Note: the PDK is modified. The flow below ran on ASAP7 with modified .lib files, in which the cells' delays, pin capacitances and power were randomly rescaled. The results are therefore not those of the original ASAP7. The other PDK files (.lef, .gds, wire RC) are unchanged.

[src/rtl/ls_issue_buf.sv]
// Dual-issue in-order load/store buffer: accepts up to two ordered entries (A older than B) per cycle, pops one per cycle.
// Latency: a write reaches ls_valid_o after one cycle; with LS_ISSUE_BUF_BYPASS_EN an empty buffer presents the entry in the same cycle.
// Backpressure: in_rdy_o is low unless two free slots exist, and it comes from registered state only; ls_rdy_i stalls the head entry.
module ls_issue_buf #(
   parameter int Depth = 4,
   parameter int EntW  = 128
) (
   input  logic                     clk_i,
   input  logic                     rst_i,
   input  logic                     flush_i,
   input  logic                     a_valid_i,
   input  logic [EntW-1:0]          a_data_i,
   input  logic                     b_valid_i,
   input  logic [EntW-1:0]          b_data_i,
   output logic                     in_rdy_o,
   output logic                     ls_valid_o,
   output logic [EntW-1:0]          ls_data_o,
   input  logic                     ls_rdy_i,
   output logic [$clog2(Depth):0]   count_o,
   output logic                     empty_o
);

   localparam int PtrW = $clog2(Depth);
   localparam int CntW = PtrW + 1;
   // Highest occupancy that still leaves room for a full A+B pair.
   localparam logic [CntW-1:0] PairMaxCnt = CntW'(Depth - 2);

   logic [EntW-1:0] mem [Depth];
   logic [PtrW-1:0] wr_ptr;
   logic [PtrW-1:0] rd_ptr;
   logic [PtrW-1:0] wr_ptr_p1;
   logic [CntW-1:0] count;

   logic            wr0_en;
   logic            wr1_en;
   logic [EntW-1:0] wr0_dat;
   logic [EntW-1:0] wr1_dat;
   logic [1:0]      n_wr;
   logic            pop_buf;
   logic            byp_take;

   assign count_o   = count;
   assign empty_o   = (count == '0);
   assign in_rdy_o  = (count <= PairMaxCnt);
   assign wr_ptr_p1 = wr_ptr + PtrW'(1);

`ifdef LS_ISSUE_BUF_BYPASS_EN
   // While empty the issue slots drive the LS pipeline directly; the oldest valid slot is the one presented.
   logic byp_act;
   assign byp_act    = empty_o & (a_valid_i | b_valid_i);
   assign ls_valid_o = (~empty_o | byp_act) & ~flush_i;
   assign ls_data_o  = empty_o ? (a_valid_i ? a_data_i : b_data_i) : mem[rd_ptr];
   // A bypassed entry accepted by the pipeline never occupies a slot.
   assign byp_take   = byp_act & ls_rdy_i & ~flush_i;
`else
   assign ls_valid_o = ~empty_o & ~flush_i;
   assign ls_data_o  = mem[rd_ptr];
   assign byp_take   = 1'b0;
`endif

   // Only a buffered head entry advances rd_ptr; a bypass pop leaves the buffer untouched.
   assign pop_buf = ls_valid_o & ls_rdy_i & ~empty_o;

   // Pack the accepted slots into consecutive write lanes, oldest first, skipping a bypassed A.
   always_comb begin
      wr0_en  = 1'b0;
      wr1_en  = 1'b0;
      wr0_dat = a_data_i;
      wr1_dat = b_data_i;
      if (in_rdy_o && !flush_i) begin
         if (byp_take) begin
            // Only a B queued behind a bypassed A needs storing.
            if (a_valid_i && b_valid_i) begin
               wr0_en  = 1'b1;
               wr0_dat = b_data_i;
            end
         end else if (a_valid_i && b_valid_i) begin
            wr0_en = 1'b1;
            wr1_en = 1'b1;
         end else if (a_valid_i) begin
            wr0_en = 1'b1;
         end else if (b_valid_i) begin
            wr0_en  = 1'b1;
            wr0_dat = b_data_i;
         end
      end
      n_wr = {1'b0, wr0_en} + {1'b0, wr1_en};
   end

   // Pointer and occupancy state; reset beats flush, flush beats all traffic.
   always_ff @(posedge clk_i) begin
      if (rst_i) begin
         wr_ptr <= '0;
         rd_ptr <= '0;
         count  <= '0;
      end else if (flush_i) begin
         wr_ptr <= '0;
         rd_ptr <= '0;
         count  <= '0;
      end else begin
         wr_ptr <= wr_ptr + PtrW'(n_wr);
         if (pop_buf) begin
            rd_ptr <= rd_ptr + PtrW'(1);
         end
         count <= count + CntW'(n_wr) - CntW'(pop_buf);
      end
   end

   // Payload storage needs no reset; occupancy alone decides what is valid.
   always_ff @(posedge clk_i) begin
      if (!rst_i) begin
         if (wr0_en) begin
            mem[wr_ptr] <= wr0_dat;
         end
         if (wr1_en) begin
            mem[wr_ptr_p1] <= wr1_dat;
         end
      end
   end

endmodule

[config.mk]
export PLATFORM = asap7
export DESIGN_NAME = ls_issue_buf
export DESIGN_NICKNAME = d
export VERILOG_FILES = /design/src/rtl/ls_issue_buf.sv
export SDC_FILE = /design/constraint.sdc
export NUM_CORES = 1
export LEC_CHECK = 0
export BC_NLDM_LIB_FILES = /design/modified/asap7sc7p5t_AO_RVT_FF_nldm_211120.lib /design/modified/asap7sc7p5t_INVBUF_RVT_FF_nldm_220122.lib /design/modified/asap7sc7p5t_OA_RVT_FF_nldm_211120.lib /design/modified/asap7sc7p5t_SIMPLE_RVT_FF_nldm_211120.lib /design/modified/asap7sc7p5t_SEQ_RVT_FF_nldm_220123.lib
export BUFFER_PORTS_ARGS = -buffer_cell BUFx2_ASAP7_75t_R
export CAP_MARGIN = 30
export CORE_ASPECT_RATIO = 0.6
export CORE_UTILIZATION = 30
export CORNER = BC
export DETAILED_ROUTE_END_ITERATION = 6
export PLACE_DENSITY_LB_ADDON = 0.2
export SLEW_MARGIN = 20
export SYNTH_ARGS = -nofsm -noshare
export SYNTH_HDL_FRONTEND = slang
export SYNTH_SLANG_ARGS = --single-unit
[constraint.sdc]
# times in ps, capacitances in fF
create_clock -name clk_i -period 300 [get_ports clk_i]
set_clock_uncertainty 15 [all_clocks]
set_input_delay 30 -clock clk_i [delete_from_list [all_inputs] [get_ports clk_i]]
set_output_delay 30 -clock clk_i [all_outputs]
set_load 0.5 [all_outputs]
[asap7_excerpts/config.mk]
# Some lines of asap7/config.mk
# A value set with ?= is a default, which the design's own settings replace.
export DONT_USE_CELLS          = *x1p*_ASAP7* *xp*_ASAP7*
export DONT_USE_CELLS          += SDF* ICG*
export IO_PLACER_H             ?= M4
export IO_PLACER_V             ?= M5
export PLACE_DENSITY ?= 0.60
export MIN_ROUTING_LAYER       ?= M2
export MIN_CLK_ROUTING_LAYER   ?= M4
export MAX_ROUTING_LAYER       ?= M7
[asap7_excerpts/tech.lef]
# Some lines of asap7/lef/asap7_tech_1x_201209.lef
LAYER M1
  TYPE ROUTING ;
  DIRECTION VERTICAL ;
  PITCH 0.036 ;
  WIDTH 0.018 ;
END M1
LAYER M2
  TYPE ROUTING ;
  DIRECTION HORIZONTAL ;
  WIDTH 0.018 ;
  PITCH 0.045 0.036 ;
END M2
LAYER M3
  TYPE ROUTING ;
  DIRECTION VERTICAL ;
  PITCH 0.036 ;
  WIDTH 0.018 ;
END M3
LAYER M4
  TYPE ROUTING ;
  DIRECTION HORIZONTAL ;
  PITCH 0.048 ;
  WIDTH 0.024 ;
END M4
LAYER M5
  TYPE ROUTING ;
  DIRECTION VERTICAL ;
  PITCH 0.048 ;
  WIDTH 0.024 ;
END M5
LAYER M6
  TYPE ROUTING ;
  DIRECTION HORIZONTAL ;
  PITCH 0.064 ;
  WIDTH 0.032 ;
END M6
LAYER M7
  TYPE ROUTING ;
  DIRECTION VERTICAL ;
  PITCH 0.064 ;
  WIDTH 0.032 ;
  TYPE ROUTING ;
  DIRECTION VERTICAL ;
END M7
# Some lines of asap7/lef/asap7sc7p5t_28_R_1x_220121a.lef
SITE asap7sc7p5t
  CLASS CORE ;
  SIZE 0.054 BY 0.270 ;
END asap7sc7p5t
[asap7_excerpts/setRC.tcl]
# Some lines of asap7/setRC.tcl
# kohm/um and fF/um, for estimates until the routed wires are extracted.
set_layer_rc -layer M2 -resistance 4.62311E-02 -capacitance 1.84542E-01
set_layer_rc -layer M3 -resistance 3.63251E-02 -capacitance 1.53955E-01
set_layer_rc -layer M4 -resistance 2.03083E-02 -capacitance 1.89434E-01
set_layer_rc -layer M5 -resistance 1.93005E-02 -capacitance 1.71593E-01
set_layer_rc -layer M6 -resistance 1.18619E-02 -capacitance 1.76146E-01
set_layer_rc -layer M7 -resistance 1.25311E-02 -capacitance 1.47030E-01
set_wire_rc -signal -resistance 3.23151E-02 -capacitance 1.73323E-01
set_wire_rc -clock -resistance 5.13971E-02 -capacitance 1.44549E-01
[asap7_excerpts/modified/cells.lib]
/* Modified .lib (not the original ASAP7 values) */
/* An excerpt, not the whole library; the values are the modified ones that the flow read. Cells:
   for some kinds of gate, the type with the most total area after synthesis of run 1. Some cells of
   the worst setup path after synthesis of run 1 are included. Delay tables are given for some arcs
   of that path, cut to the rows and columns near its slews and loads. Where several tables fit an
   arc's edges, the slowest sets its delay; tables that set no delay on this path are left out. The
   other tables are samples, cut to their first index points. All files have the units and
   conditions of the first. Other cells, attributes and tables are omitted. */
/* /design/modified/asap7sc7p5t_AO_RVT_FF_nldm_211120.lib (modified) */
library (asap7sc7p5t_AO_RVT_FF_nldm_211120) {
  delay_model : table_lookup;
  capacitive_load_unit (1,ff);
  leakage_power_unit : "1pW";
  time_unit : "1ps";
  voltage_unit : "1V";
  nom_voltage : 0.77;
  lu_table_template (delay_template_7x7_x1) {
    variable_1 : input_net_transition;
    variable_2 : total_output_net_capacitance;
  }
  power_lut_template (power_template_7x7_x1) {
    variable_1 : input_transition_time;
    variable_2 : total_output_net_capacitance;
  }
  cell (AO221x1_ASAP7_75t_R) {
    area : 0.1458;
    leakage_power () {
      value : 140.518;
    }
    pin (Y) {
      direction : output;
      function : "(A1 * A2) + (B1 * B2) + (C)";
      timing () {
        related_pin : "A1";
        timing_sense : positive_unate;
        timing_type : combinational;
        cell_rise (delay_template_7x7_x1) {
          index_1 ("5, 10, 20");
          index_2 ("0.72, 1.44, 2.88");
          values ( \
            "18.1048, 20.4282, 24.4209", \
            "19.3221, 21.6486, 25.6532", \
            "22.0828, 24.4003, 28.3913" \
          );
        }
      }
      internal_power () {
        related_pin : "C";
        when : "(!A1 * !A2 * !B1 * !B2)";
        rise_power (power_template_7x7_x1) {
          index_1 ("5, 10, 20");
          index_2 ("0.72, 1.44");
          values ( \
            "0.182093, 0.189387", \
            "0.176751, 0.183704", \
            "0.171189, 0.174293" \
          );
        }
      }
    }
    pin (A1) {
      direction : input;
      capacitance : 0.519154;
    }
    pin (A2) {
      direction : input;
      capacitance : 0.48531;
    }
    pin (B1) {
      direction : input;
      capacitance : 0.564731;
    }
    pin (B2) {
      direction : input;
      capacitance : 0.53221;
    }
    pin (C) {
      direction : input;
      capacitance : 0.529068;
    }
  }
}
/* /design/modified/asap7sc7p5t_INVBUF_RVT_FF_nldm_220122.lib (modified) */
library (asap7sc7p5t_INVBUF_RVT_FF_nldm_211120) {
  lu_table_template (delay_template_7x7_x1) {
    variable_1 : input_net_transition;
    variable_2 : total_output_net_capacitance;
  }
  cell (BUFx2_ASAP7_75t_R) {
    area : 0.0729;
    leakage_power () {
      value : 86.1088;
    }
    pin (Y) {
      direction : output;
      function : "A";
      timing () {
        related_pin : "A";
        timing_sense : positive_unate;
        timing_type : combinational;
        cell_rise (delay_template_7x7_x1) {
          index_1 ("5, 10");
          index_2 ("1.44, 2.88, 5.76");
          values ( \
            "10.1381, 11.9652, 15.2051", \
            "11.3563, 13.1787, 16.4205" \
          );
        }
      }
    }
    pin (A) {
      direction : input;
      capacitance : 0.577042;
    }
  }
  cell (INVx1_ASAP7_75t_R) {
    area : 0.04374;
    leakage_power () {
      value : 55.7737;
    }
    pin (Y) {
      direction : output;
      function : "!A";
      timing () {
        related_pin : "A";
        timing_sense : negative_unate;
        timing_type : combinational;
        cell_rise (delay_template_7x7_x1) {
          index_1 ("5, 10, 20");
          index_2 ("0.72, 1.44, 2.88");
          values ( \
            "6.8984, 9.52142, 14.6577", \
            "8.86151, 11.755, 16.8682", \
            "11.6397, 15.4832, 21.5396" \
          );
        }
      }
    }
    pin (A) {
      direction : input;
      capacitance : 0.827296;
    }
  }
}
/* /design/modified/asap7sc7p5t_OA_RVT_FF_nldm_211120.lib (modified) */
library (asap7sc7p5t_OA_RVT_FF_nldm_211120) {
  lu_table_template (delay_template_7x7_x1) {
    variable_1 : input_net_transition;
    variable_2 : total_output_net_capacitance;
  }
  cell (OA211x2_ASAP7_75t_R) {
    area : 0.11664;
    leakage_power () {
      value : 207.654;
    }
    pin (Y) {
      direction : output;
      function : "(A1 * B * C) + (A2 * B * C)";
    }
    pin (A1) {
      direction : input;
      capacitance : 0.735986;
    }
    pin (A2) {
      direction : input;
      capacitance : 0.77577;
    }
    pin (B) {
      direction : input;
      capacitance : 0.594343;
    }
    pin (C) {
      direction : input;
      capacitance : 0.608275;
    }
  }
  cell (OA21x2_ASAP7_75t_R) {
    area : 0.10206;
    pin (Y) {
      direction : output;
      function : "(A1 * B) + (A2 * B)";
      timing () {
        related_pin : "A2";
        timing_sense : positive_unate;
        timing_type : combinational;
        cell_rise (delay_template_7x7_x1) {
          index_1 ("5, 10");
          index_2 ("1.44, 2.88");
          values ( \
            "12.3236, 14.3805", \
            "13.44, 15.4966" \
          );
        }
      }
    }
    pin (A1) {
      direction : input;
      capacitance : 0.840966;
    }
    pin (A2) {
      direction : input;
      capacitance : 0.881946;
    }
    pin (B) {
      direction : input;
      capacitance : 0.865397;
    }
  }
}
/* /design/modified/asap7sc7p5t_SIMPLE_RVT_FF_nldm_211120.lib (modified) */
library (asap7sc7p5t_SIMPLE_RVT_FF_nldm_250407) {
  lu_table_template (delay_template_7x7) {
    variable_1 : input_net_transition;
    variable_2 : total_output_net_capacitance;
  }
  power_lut_template (power_template_7x7) {
    variable_1 : input_transition_time;
    variable_2 : total_output_net_capacitance;
  }
  cell (AND3x1_ASAP7_75t_R) {
    area : 0.08748;
    cell_leakage_power : 90.2752;
    leakage_power () {
      value : 90.2752;
    }
    pin (Y) {
      direction : output;
      function : "(A * B * C)";
      timing () {
        related_pin : "C";
        timing_sense : positive_unate;
        timing_type : combinational;
        cell_rise (delay_template_7x7) {
          index_1 ("5, 10");
          index_2 ("0.72, 1.44");
          values ( \
            "13.8789, 15.9889", \
            "14.4212, 16.5275" \
          );
        }
      }
    }
    pin (A) {
      direction : input;
      capacitance : 0.738254;
    }
    pin (B) {
      direction : input;
      capacitance : 0.692065;
    }
    pin (C) {
      direction : input;
      capacitance : 0.729321;
    }
  }
  cell (FAx1_ASAP7_75t_R) {
    area : 0.20412;
    cell_leakage_power : 247.231;
    leakage_power () {
      value : 247.231;
    }
    pin (CON) {
      direction : output;
      function : "(!A * !B) + (!A * !CI) + (!B * !CI)";
      timing () {
        related_pin : "A";
        timing_sense : negative_unate;
        timing_type : combinational;
        when : "(B * !CI)";
        cell_rise (delay_template_7x7) {
          index_1 ("5, 10");
          index_2 ("0.72, 1.44");
          values ( \
            "14.0461, 17.826", \
            "15.4004, 19.193" \
          );
        }
      }
    }
    pin (SN) {
      direction : output;
      function : "(A * B * !CI) + (A * !B * CI) + (!A * B * CI) + (!A * !B * !CI)";
    }
    pin (A) {
      direction : input;
      capacitance : 2.28847;
    }
    pin (B) {
      direction : input;
      capacitance : 2.51102;
    }
    pin (CI) {
      direction : input;
      capacitance : 1.84944;
    }
  }
  cell (NAND2x1_ASAP7_75t_R) {
    area : 0.08748;
    cell_leakage_power : 85.4367;
    leakage_power () {
      value : 85.4367;
    }
    pin (Y) {
      direction : output;
      function : "(!A) + (!B)";
      timing () {
        related_pin : "A";
        timing_sense : negative_unate;
        timing_type : combinational;
        cell_rise (delay_template_7x7) {
          index_1 ("5, 10");
          index_2 ("0.72, 1.44, 2.88");
          values ( \
            "11.6324, 14.6358, 20.474", \
            "14.091, 17.1123, 22.9902" \
          );
        }
      }
    }
    pin (A) {
      direction : input;
      capacitance : 1.23004;
    }
    pin (B) {
      direction : input;
      capacitance : 1.23183;
    }
  }
  cell (NOR2x1_ASAP7_75t_R) {
    area : 0.08748;
    cell_leakage_power : 50.9189;
    leakage_power () {
      value : 50.9189;
    }
    pin (Y) {
      direction : output;
      function : "(!A * !B)";
      timing () {
        related_pin : "A";
        timing_sense : negative_unate;
        timing_type : combinational;
        cell_rise (delay_template_7x7) {
          index_1 ("5, 10, 20");
          index_2 ("0.72, 1.44");
          values ( \
            "6.10934, 7.81028", \
            "7.20671, 8.96194", \
            "8.62048, 10.7132" \
          );
        }
      }
      internal_power () {
        related_pin : "B";
        rise_power (power_template_7x7) {
          index_1 ("5, 10, 20");
          index_2 ("0.72, 1.44");
          values ( \
            "0.710988, 0.727419", \
            "0.69272, 0.706346", \
            "0.689492, 0.696405" \
          );
        }
      }
    }
    pin (A) {
      direction : input;
      capacitance : 1.5579;
    }
    pin (B) {
      direction : input;
      capacitance : 1.57899;
    }
  }
  cell (OR3x1_ASAP7_75t_R) {
    area : 0.08748;
    cell_leakage_power : 137.605;
    leakage_power () {
      value : 137.605;
    }
    pin (Y) {
      direction : output;
      function : "(A) + (B) + (C)";
      timing () {
        related_pin : "C";
        timing_sense : positive_unate;
        timing_type : combinational;
        cell_rise (delay_template_7x7) {
          index_1 ("10, 20");
          index_2 ("1.44, 2.88, 5.76, 11.52");
          values ( \
            "13.212, 16.7975, 23.7608, 37.5371", \
            "15.3574, 18.9628, 25.9457, 39.7216" \
          );
        }
      }
    }
    pin (A) {
      direction : input;
      capacitance : 0.653695;
    }
    pin (B) {
      direction : input;
      capacitance : 0.613187;
    }
    pin (C) {
      direction : input;
      capacitance : 0.646268;
    }
  }
  cell (XNOR2x2_ASAP7_75t_R) {
    area : 0.16038;
    cell_leakage_power : 257.79;
    leakage_power () {
      value : 257.79;
    }
    pin (Y) {
      direction : output;
      function : "(A * B) + (!A * !B)";
      timing () {
        related_pin : "A";
        timing_sense : negative_unate;
        timing_type : combinational;
        when : "!B";
        cell_fall (delay_template_7x7) {
          index_1 ("10, 20, 40, 80");
          index_2 ("1.44, 2.88");
          values ( \
            "21.4518, 23.5904", \
            "23.4337, 25.563", \
            "26.1239, 28.2535", \
            "29.818, 31.9431" \
          );
        }
      }
    }
    pin (A) {
      direction : input;
      capacitance : 1.17964;
    }
    pin (B) {
      direction : input;
      capacitance : 1.10563;
    }
  }
  cell (XOR2x2_ASAP7_75t_R) {
    area : 0.16038;
    pin (Y) {
      direction : output;
      function : "(A * !B) + (!A * B)";
      timing () {
        related_pin : "B";
        timing_sense : non_unate;
        timing_type : combinational;
        cell_rise (delay_template_7x7) {
          index_1 ("10, 20, 40");
          index_2 ("1.44, 2.88");
          values ( \
            "21.0754, 23.2548", \
            "23.5324, 25.7098", \
            "27.2083, 29.376" \
          );
        }
      }
    }
    pin (A) {
      direction : input;
      capacitance : 1.08545;
    }
    pin (B) {
      direction : input;
      capacitance : 1.1791;
    }
  }
}
/* /design/modified/asap7sc7p5t_SEQ_RVT_FF_nldm_220123.lib (modified) */
library (asap7sc7p5t_SEQ_RVT_FF_nldm_220123) {
  lu_table_template (delay_template_7x7) {
    variable_1 : input_net_transition;
    variable_2 : total_output_net_capacitance;
  }
  power_lut_template (passive_power_template_7x1) {
    variable_1 : input_transition_time;
  }
  cell (DFFHQNx1_ASAP7_75t_R) {
    area : 0.2916;
    leakage_power () {
      value : 244.131;
    }
    pin (QN) {
      direction : output;
      function : "IQN";
      timing () {
        related_pin : "CLK";
        timing_sense : non_unate;
        timing_type : rising_edge;
        cell_rise (delay_template_7x7) {
          index_1 ("5, 10, 20");
          index_2 ("1.44, 2.88, 5.76");
          values ( \
            "35.2319, 40.4063, 49.067", \
            "36.6883, 41.8686, 50.5488", \
            "39.1638, 44.3372, 52.9994" \
          );
        }
      }
    }
    pin (CLK) {
      direction : input;
      capacitance : 0.652512;
      internal_power () {
        when : "(!D * !QN)";
        fall_power (passive_power_template_7x1) {
          index_1 ("5, 10, 20");
          values ( \
            "1.44528, 1.43361, 1.42323" \
          );
        }
      }
    }
    pin (D) {
      direction : input;
      capacitance : 0.776687;
    }
    ff (IQN,IQNN) {
      clocked_on : "CLK";
      next_state : "!D";
    }
  }
}
(results with the modified .lib)
* Word level (Yosys, flattened, before mapping) *
Memory sizes are Yosys's and may differ from the RTL's. A register that Yosys moved wholly into a read port is not among the register bits.
Cells that the tools add are included.

cells by class
  add/sub/neg operators = 6
  magnitude comparators = 1
  muxes and demuxes = 18
  bitwise logic cells = 5
  reduce and logical (&&, ||, !) cells = 5

operators by type and width
  cell                                                            number
  two-way mux 128 bit                                             4
  two-way mux 1 bit                                               12
  adder 2 x 1 -> 2 bit, second input constant                     2
  two-way mux 2 bit                                               2
  adder 3 x 2 -> 3 bit                                            1
  AND 1 bit                                                       3
  less-or-equal comparator 3 x 2 -> 1 bit, second input constant  1
  zero test 3 bit                                                 1
  subtractor 3 x 1 -> 3 bit                                       1
  adder 1 x 1 -> 2 bit                                            1
  adder 2 bit                                                     1
  logical AND 1 bit                                               2
  NOT 1 bit                                                       2
  OR reduction 2 bit                                              1
  zero test 1 bit                                                 1

storage, ports and cells
  bits in registers = 7
  memory bits (writable) = 512
  logic and storage cells = 39
  memories kept = 1

memories
  name  depth  width  rd ports  clocked after Yosys merged registers in  wr ports  line  RTL
  mem   4      128    1         1                                        2         28    logic [EntW-1:0] mem [Depth];

* Depth between registers and ports, before layout *
Gate-level depths: netlist of run 1.

  depth in word-level cells = 7
  mapped depth = 9

* Least setup slack after synthesis of run 1 *
Ideal clock, no wire load.

  path kind = flip-flop to flip-flop
  from = register count[2] (netlist: count_o[2])
  to = register count[2] (netlist: count_o[2])
  library setup time = 14.2 ps
  arrival time = 200.8 ps
  required time = 270.8 ps
  path slack = 70.0 ps
  cell stages (with the launch flop) = 9
  period minus slack after synthesis = 230.0 ps
  cell sequence = DFFHQNx1 AND3x1 OR3x1 XNOR2x2 OR2x2 FAx1 XOR2x2 AND3x1 OA21x2

between the ends
  longest elaborated chain between the ends = 6
  elaborated cells on any way between the ends = 12
  classes of those cells = 3 x add/sub; 1 x order compare; 2 x mux; 4 x bitwise; 2 x reduce/logical

RTL lines
  item                         line    RTL
  start: declaration           32      logic [CntW-1:0] count;
  start signal: assignment     105     count <= count + CntW'(n_wr) - CntW'(pop_buf);
  zero test 3 bit *            43      assign empty_o = (count == '0);
  via empty_o                  20      output logic empty_o
  NOT 1 bit *                  56, 62
  AND 1 bit                    56      assign ls_valid_o = ~empty_o & ~flush_i;
  AND 1 bit                    62      assign pop_buf = ls_valid_o & ls_rdy_i & ~empty_o;
  AND 1 bit *                  62
  subtractor 3 x 1 -> 3 bit *  105

Mark *: on every way through the listed nets, which the timed path passes. The rest lies on a longest branch.
A chain may end at the register's enable or synchronous reset.

* The excerpt's cells in the synthesized netlist of run 1 *
instances and area
  cell              number  total area (um^2)
  DFFHQNx1          521     151.924
  AO221x1           255     37.179
  NOR2x1            262     22.920
  BUFx2             250     18.225
  INVx1             394     17.234
  OA211x2           128     14.930
  AND3x1            132     11.547
  NAND2x1           130     11.372
  XNOR2x2           5       0.802
  OR3x1             7       0.612
  XOR2x2            3       0.481
  FAx1              1       0.204
  OA21x2            2       0.204
  other types (20)  850     90.586
  total             2,940   378.220

* Slew, load and delay along the worst setup path after synthesis of run 1 *
Ideal clock, no wire load.

launch
  path kind = flip-flop to flip-flop
  clock arrival at the launching flip-flop = 0.0 ps

arcs
  cell      pins       edge in and out  input slew (ps)  fanout  output load (fF)  arc delay (ps)
  DFFHQNx1  CLK -> QN  rise -> rise     0.0              4       4.44              43.6
  AND3x1    A -> Y     rise -> rise     32.9             3       2.71              23.2
  OR3x1     C -> Y     rise -> rise     17.0             4       4.45              22.1
  XNOR2x2   A -> Y     rise -> fall     25.9             2       1.57              24.4
  OR2x2     B -> Y     fall -> fall     7.6              1       2.29              16.8
  FAx1      A -> CON   fall -> rise     9.5              1       1.18              17.7
  XOR2x2    B -> Y     rise -> rise     29.4             2       1.96              26.0
  AND3x1    C -> Y     rise -> rise     9.0              1       0.88              14.8
  OA21x2    A2 -> Y    rise -> rise     8.2              1       0.78              12.1

end of the path
  arrival time = 200.8 ps
  required time = 270.8 ps
  path slack = 70.0 ps

(results with the modified .lib)
==> results of run 1 <==
-- flip-flops by register name, summed over array words and instances, names as in the netlist, named ones only --
signal / flops
mem: 512
count_o: 3
rd_ptr: 2
wr_ptr: 2
-- cell usage in the layout, fill, tap and decap left out, types with 2 or more instances in the layout --
cell type and count:
DFFHQNx3 2, AO22x1 172, NAND2x1 128, OR3x1 4, AO32x1 171, BUFx6f 47, INVx4 3, BUFx2 1923
OR5x2 2, OAI21x1 5, OR2x2 3, OR3x2 3, NAND2x2 2, AND4x1 2, AO21x1 397, BUFx3 85
AO221x1 255, NOR2x1 260, BUFx16f 3, OA21x2 2, AND3x1 132, AO21x2 31, AND2x2 7, XNOR2x2 5
INVx1 393, INVx2 7, NOR2x2 2, XOR2x2 3, DFFHQNx1 519, BUFx24 33, OA211x2 128
-- power by group through the flow --
stage | registers, mW | logic [mW] | clock network [mW]
CTS | 8.37 | 3.89 | 3.64
detailed placement | 8.53 | 3.27 | 0
finish | 8.37 | 4.64 | 3.62
global placement | 8.54 | 3.27 | 0
global route | 8.40 | 4.81 | 3.72
floorplan | 8.50 | 2.66 | 0
-- cell families after synthesis --
logic type	after synthesis	synth area share (%)
adders and majority gates	1	0.0540
xor gates and xnor gates	8	0.339
AOI/OAI and AO/OA	1163	35.3
buffers and inverters	697	11.4
and+or+nand+nor	550	12.8
DFF	521	40.2
-- layer usage --
metal  global-route usage [%]  wire, um  up-vias
M7                          0         0        -
M6                     0.0737         4        0
M5                       2.15       489        6
M4                       2.65      1720      455
M3                       20.3      6340     3084
M2                       26.6      5160    20400
M1                          -         -    14200
-- worst max-delay path, cell delays in order, from the launching register on --
cell and delay (ps):
DFFHQNx3 51, BUFx10 20, BUFx6f 22, NAND2x1 24
OA211x2 19, AO21x1 10, BUFx2 12
-- worst max path at each step --
stage          slack [ps]            end  cells past startpoint        from
2_1_floorplan          70     count_o[2]                      8  count_o[2]
3_3_place_gp           42     mem[0][77]                      7  count_o[2]
3_5_place_dp           42     mem[3][43]                      6  count_o[2]
4_1_cts                 4  ls_data_o[18]                      6    register
5_1_grt                -1  ls_data_o[10]                      6    register
6_report                6  ls_data_o[30]                      6    register
-- final cells by class --
class | count | area (um^2) | share of cell area [%]
inverter | 395 | 17.3 | 3.25
multi-input combinational | 1722 | 184 | 34.5
sequential | 521 | 152 | 28.6
clock buffer | 44 | 16.2 | 3.03
clock inverter | 11 | 1.34 | 0.252
timing repair buffer | 2051 | 154 | 29.0
tap | 253 | 7.38 | 1.39
-- per-stage QoR --
stage / TNS (ps) / instance area (um^2)
after floorplan: 0 / 378
after global placement: 0 / 403
after detailed placement: 0 / 403
after CTS: 0 / 471
after global routing: -2.30 / 532
final: 0 / 532
-- what timing repair did --
item	CTS	global route
resized for setup	0	11
hold buffers	695	833
hold endpoints to repair	521	389
setup endpoints to repair	0	16
==> summary.md, run 1 <==
| Metric | Value |
|---|---|
| Clock latency on the worst-skew pair | between 50 and 60 ps |
| Synth top area share | 40.2% |
| Largest net degree at the start of global routing | 85 |
| Vias in the first global route | ~30k |
| Crit path kind | register to output pin |
| Worst Max-Slew Pin Slew | approximately 210 ps |
| Crit end category | output pin |
| Worst setup SP type | register |
| Net Count, Synth | 3203 |
| #FFs+latches synth | 521 |
| Die area | roughly 0.0014 mm^2 |
| # IOs | a little under 400 |
| Post-Route WL | 13700 um |
| Total Power | around 17 mW |
| Initial core utilization | a little under a third |
| Endpoints failing setup | 0 |
| Nets | ~5.0k |
| R2R cell count | 8 |
| PD cells | between 30000 and 40000 mW/mm^2 |
| Switching part of the total | 18.5% |
| Outcome | finished, final reports clean |
| Die Y | around 30 um |
| Yosys cell types | 33 |
| Clock power frac | between 20% and 30% |
| Period minus WS final | about 290 ps |
| Postcts setup bufs | 0 |
| Hold Crit Start | b_data_i[10] |
| Yosys warning total | 1 |
| GRT Total Usage | about a tenth |
| Combinational power share | 27.9% |
| Most used DFF post-synth | DFFHQNx1 |
| End point of the worst hold path | mem[2][10] |
| Worst Hold Class | input port to register |
| Die X | between 40 and 50 um |
| Top cells by area, synth | DFFHQNx1, AO221x1, AO21x1, NOR2x1, AO22x1 |
| Yosys top cell by area | DFFHQNx1 |
| Syn-to-layout area delta | 40.7% |
| Share of cells above drive strength 1 | roughly 49% |
| Post-synthesis sequential area ratio | approximately 40% |
| Post-Syn Area | about 380 um^2 |
| Leakage | between 400 and 500 nW |
| Syn avg cell area | around 0.13 um^2 |
| Antenna cells | 0 |
| Worst Path Required | 255 ps |
| Max Freq | about 3.4 GHz |
| Worst EP arrival | between 200 and 250 ps |
| Final period util | a little over nine tenths |
| RSZ-0062 raised after global routing | yes |
| Via-to-Cell Ratio | around 7.6 |
| Cells after synthesis | between 2k and 3k |
| Placed Cells | around 3.4k |
| Flop pwr share | about half |
| Clock Pin Slew Worst Setup and Hold Paths | about 16 ps |
| Placed wire-length estimate | a little over 8000 um |
| WHS | 2.62 ps |
| WL/cell | about 2.7 um |
| Ys async rst share | 0% |
| Cell Count, Final, Fillers Out | around 5.0k |
| Slew Limit Fails | 0 |
| Max cap viols | 0 |
| Hold path depth | 5 |
| Port buffer count | approximately 400 |
| CTS Buffer Depth | 3 |
| Clk sinks | around 520 |
| Max FO, Critical Path | 32 |
| # rows | roughly 100 |
| Switch Pwr | 3.08 mW |
| Number of routed nets with antenna violations | 0 |
| Max_slew headroom | 33.4% |
| Initial DRC count | about 1.3k |
| Final WS setup | 6.24 ps |
| Fillcell total | 6092 |
| Final Util | ~43% |
| Most frequent cells after synthesis | DFFHQNx1, AO21x1, INVx1 |
| Final GP Congestion | ~0.54 |
| Gr ovfl total | 0 |
| Root buf cell | BUFx16f |
| Cell-internal power | 13.5 mW |
| Worst r2r dst | mem[1][31] |
| Hold Fails Final Rpt | 0 |
| Top-count cell post-synth | DFFHQNx1 |
| H-tree depth | 1 |
| Core Area | ~0.0012 mm^2 |
| RR Startpoint | count_o[2] |
| Reg2reg setup slack | ~15 ps |
| First-pass GRT wire length | 18500 um |
| CTS buffer count | 30 |
| DRC | 0 |
| TritonCTS clock tree | done |
| Via Count | 38.1k |
| DP Worst Slack | around 42 ps |
| Peak supply drop | 0.0128 V |
| Pre-Repair DR Iteration Count | 6 |
Power figures use the tool's default switching activity.
==> inputs of run 2 (changes only) <==
--- a/config.mk
+++ b/config.mk
@@ -5,6 +5,8 @@
 export SDC_FILE = /design/constraint.sdc
 export NUM_CORES = 1
 export LEC_CHECK = 0
+export ABC_AREA = 1
+export ABC_CLOCK_PERIOD_IN_PS = 300
 export BC_NLDM_LIB_FILES = /design/modified/asap7sc7p5t_AO_RVT_FF_nldm_211120.lib /design/modified/asap7sc7p5t_INVBUF_RVT_FF_nldm_220122.lib /design/modified/asap7sc7p5t_OA_RVT_FF_nldm_211120.lib /design/modified/asap7sc7p5t_SIMPLE_RVT_FF_nldm_211120.lib /design/modified/asap7sc7p5t_SEQ_RVT_FF_nldm_220123.lib
 export BUFFER_PORTS_ARGS = -buffer_cell BUFx2_ASAP7_75t_R
 export CAP_MARGIN = 30
(results with the modified .lib)
==> run 2 against run 1 <==
Effect of this change:
- the flow now finishes with violations (negative setup slack)
- sequential share of layout area is 2.8 points lower
- wire length is 12% higher
- largest cell class unchanged
- die area is 16% higher
- synthesized cell count is 14% higher
- via count is 7.3% higher
- critical path type is now register to register
- register-to-register slack worse by 41 ps
- final area is 11% higher
==> summary.md, run 2 <==
| Metric | Value |
|---|---|
| Worst Path Required | 338 ps (was 255 ps) |
| Initial core utilization | 30.4% (was 30.3%) |
| Area of the multi-input gates | 253 um^2 (was 184 um^2) |
| GRT Total Usage | 10.6% (about the same) |
| Max cap viols | 0 (unchanged) |
| Net Count, Synth | 3625 (was 3203) |
| Clock Pin Slew Worst Setup and Hold Paths | 16 ps (about the same) |
| Top-count cell post-synth | DFFHQNx1 (unchanged) |
| Port buffer count | 395 (unchanged) |
| PD cells | 26500 mW/mm^2 (was 31200 mW/mm^2) |
| Post-Route WL | 15400 um (was 13700 um) |
| Crit end category | register (was output pin) |
| Endpoints failing setup | 43 (was 0) |
| R2R cell count | 11 (was 8) |
| Commonest non-fill, non-tap cell in the layout | BUFx2 (unchanged) |
| Gr ovfl total | 0 (unchanged) |
| Yosys cell types | 25 (was 33) |
| Crit-path max cell delay | 52 ps (was 51 ps) |
| First-pass GRT wire length | 21500 um (was 18500 um) |
| Max_slew headroom | 11.4% (was 33.4%) |
| Max stage delay cell, worst path | DFFHQNx1 (was DFFHQNx3) |
| Die X | 51.6 um (was 47.8 um) |
| DP Worst Slack | 40.4 ps (was 41.6 ps) |
| Slew Limit Fails | 0 (unchanged) |
| Biggest register | mem (unchanged) |
| Placed Area | 473 um^2 (was 403 um^2) |
| TritonCTS clock tree | done (unchanged) |
| Pre-Repair DR Iteration Count | 5 (was 6) |
| Worst r2r dst | mem[0][126] (was mem[1][31]) |
| CP cell instances | OAI21x1 > NOR2x2 > BUFx6f > AOI21x1 > BUFx2 > AOI21x1 > BUFx2 > AOI22x1 > BUFx2 > OAI21x1 > BUFx2 (was BUFx10 > BUFx6f > NAND2x1 > OA211x2 > AO21x1 > BUFx2) |
| Largest net degree at the start of global routing | 68 (was 85) |
| Most used DFF post-synth | DFFHQNx1 (unchanged) |
| Reg2reg setup slack | -27 ps (was 15 ps) |
| Vias in the first global route | 34.3k (was 29.9k) |
| CTS Buffer Depth | 3 (unchanged) |
| Placed Cells | 3845 (was 3413) |
| Ys async rst share | 0% (unchanged) |
| Clock latency on the worst-skew pair | 57 ps (about the same) |
| Yosys top cell by area | DFFHQNx1 (unchanged) |
| Final period util | 109% (was 97.9%) |
| Max Freq | 3.06 GHz (was 3.40 GHz) |
| # IOs | 396 (unchanged) |
| DRC | 0 (unchanged) |
| Clk sinks | 521 (unchanged) |
| Hold Fails Final Rpt | 0 (unchanged) |
| Fin area | 591 um^2 (was 532 um^2) |
| Via Count | 40.9k (was 38.1k) |
| Most frequent cells in the layout | BUFx2, DFFHQNx1, OAI21x1, AO21x1, AOI22x1 (was BUFx2, DFFHQNx1, AO21x1, INVx1, NOR2x1) |
| Synth top area share | 34.3% (was 40.2%) |
| Max FO, Critical Path | 67 (was 32) |
| Crit path kind | register to register (was register to output pin) |
| Via-to-Cell Ratio | 7.73 (was 7.63) |
| Worst Max-Slew Pin Slew | 284 ps (was 213 ps) |
| Final WS setup | -26.7 ps (was 6.24 ps) |
| Die area | 0.00164 mm^2 (was 0.00141 mm^2) |
| RR Startpoint | count_o[0] (was count_o[2]) |
| Peak supply drop | 0.0105 V (was 0.0128 V) |
| Syn-to-layout area delta | 33.4% (was 40.7%) |
| #FFs+latches synth | 521 (unchanged) |
| Final GP Congestion | 0.555 (was 0.542) |
| Setup TNS | -492 ps (was 0 ps) |
| Largest register FFs | 512 (unchanged) |
| Syn avg cell area | 0.132 um^2 (was 0.129 um^2) |
| Placed wire-length estimate | 9920 um (was 8100 um) |
| Worst EP arrival | 365 ps (was 249 ps) |
| Nets | 5259 (was 4984) |
| Failing checks | negative setup slack |
| Worst Hold Class | input port to register (unchanged) |
| Post-Syn Area | 443 um^2 (was 378 um^2) |
| WL/cell | 2.91 um (was 2.74 um) |
| Most frequent cells after synthesis | DFFHQNx1, AO21x1, OAI21x1 (was DFFHQNx1, AO21x1, INVx1) |
| Root buf cell | BUFx16f (unchanged) |
| Die Y | 31.8 um (was 29.5 um) |
| Antenna cells | 0 (unchanged) |
| Fillcell total | 7263 (was 6092) |
| Top cells by area, synth | DFFHQNx1, AOI22x1, OAI21x1, AO21x1, AOI21x1 (was DFFHQNx1, AO221x1, AO21x1, NOR2x1, AO22x1) |
| RSZ-0062 raised after global routing | yes (unchanged) |
| Number of routed nets with antenna violations | 0 (unchanged) |
| Initial DRC count | 543 (was 1318) |
| # rows | 109 (was 101) |
| H-tree depth | 1 (unchanged) |
| Worst setup SP type | register (unchanged) |
| Share of cells above drive strength 1 | 41.4% (was 48.5%) |
| Yosys warning total | 1 (unchanged) |
| CTS buffer count | 29 (was 30) |
| Post-synthesis sequential area ratio | 34.3% (was 40.2%) |
| Sequential Area | 152 um^2 (about the same) |
| Cell Count, Final, Fillers Out | 5291 (was 4997) |
| Hold Crit Start | b_data_i[48] (was b_data_i[10]) |
| Leakage | 579 nW (was 436 nW) |
| Most frequent CP cell | BUFx2 |
| Period minus WS final | 327 ps (was 294 ps) |
| Core Area | 0.00146 mm^2 (was 0.00125 mm^2) |
| Outcome | complete, but fails checks (was finished, final reports clean) |
| End point of the worst hold path | mem[2][48] (was mem[2][10]) |
| Cells after synthesis | 3362 (was 2940) |
| Hold path depth | 6 (was 5) |
## run 2: cell types whose count changed after synthesis, moves of 168 or more
| cell | previous run | this run |
|---|---|---|
| AO221x1 | 255 | 0 |
| AO22x1 | 173 | 0 |
| AO32x1 | 171 | 0 |
| AOI21x1 | 1 | 346 |
| AOI22x1 | 0 | 426 |
| INVx1 | 394 | 226 |
| NOR2x1 | 262 | 94 |
| OAI21x1 | 5 | 514 |
## run 2: worst max-delay path, delay by kind of cell (launching register included)
family,cells,cell delay (ps)
DFF,1,52
AOI/OAI and AO/OA,5,73
and+or+nand+nor,1,17
buffers and inverters,5,75
## run 2: how the worst max path moves through the flow
stage / depth (start not counted) / from / to
2_1_floorplan: 11 / count_o[2] / count_o[2]
3_3_place_gp: 8 / count_o[2] / mem[2][98]
3_5_place_dp: 8 / count_o[2] / mem[2][101]
4_1_cts: 6 / register / ls_data_o[102]
5_1_grt: 11 / count_o[0] / mem[2][122]
6_report: 11 / count_o[0] / mem[0][126]
## run 2: timing repair
item,CTS,global route
endpoints found under the setup margin,27,28
resized for setup,0,2
setup buffers,4,0
pin swaps,0,1
endpoints found under the hold margin,518,291
hold buffers,782,607
## run 2: per-stage QoR
stage               util (%)  hold slack [ps]  total power [mW]
finish                  40.5             3.25              15.7
global route            40.5            -1.44              16.0
CTS                     37.5            -37.0              15.3
detailed placement      32.5             18.3              11.6
global placement        32.4             18.0              11.6
floorplan                  -             17.3              10.9
## run 2: logic make-up after synthesis
group,Yosys count,synth area share [%]
adder cells (fa/ha/maj),1,0.0461
flip-flops,521,34.3
AND/OR/NAND/NOR,420,9.76
buffers and inverters,608,8.74
XOR/XNOR,3,0.109
AO/OA/AOI/OAI,1809,47.0
## run 2: power breakdown
| group | internal, mW | switching [mW] | total (mW) |
|---|---|---|---|
| clock network | 2.24 | 1.16 | 3.40 |
| registers | 7.87 | 0.680 | 8.55 |
| logic | 2.29 | 1.43 | 3.73 |
| total | 12.4 | 3.27 | 15.7 |
## run 2: layer usage
metal,share of wire (%),up-vias,GRT usage [%],routed length [um]
M7,0,-,0,0
M6,0,0,0,0
M5,2.6,0,1.53,402
M4,8.8,389,2.26,1350
M3,46,2417,20.4,7150
M2,42,22900,27.3,6500
M1,-,15200,-,-
## run 2: layout make-up
cell class                 count  share of cell area [%]
multi-input combinational   2233                    42.8
timing repair buffer        1982                    25.7
sequential                   521                    25.7
clock buffer                  45                    2.59
inverter                     229                    1.73
tap                          273                    1.35
clock inverter                 8                  0.0938
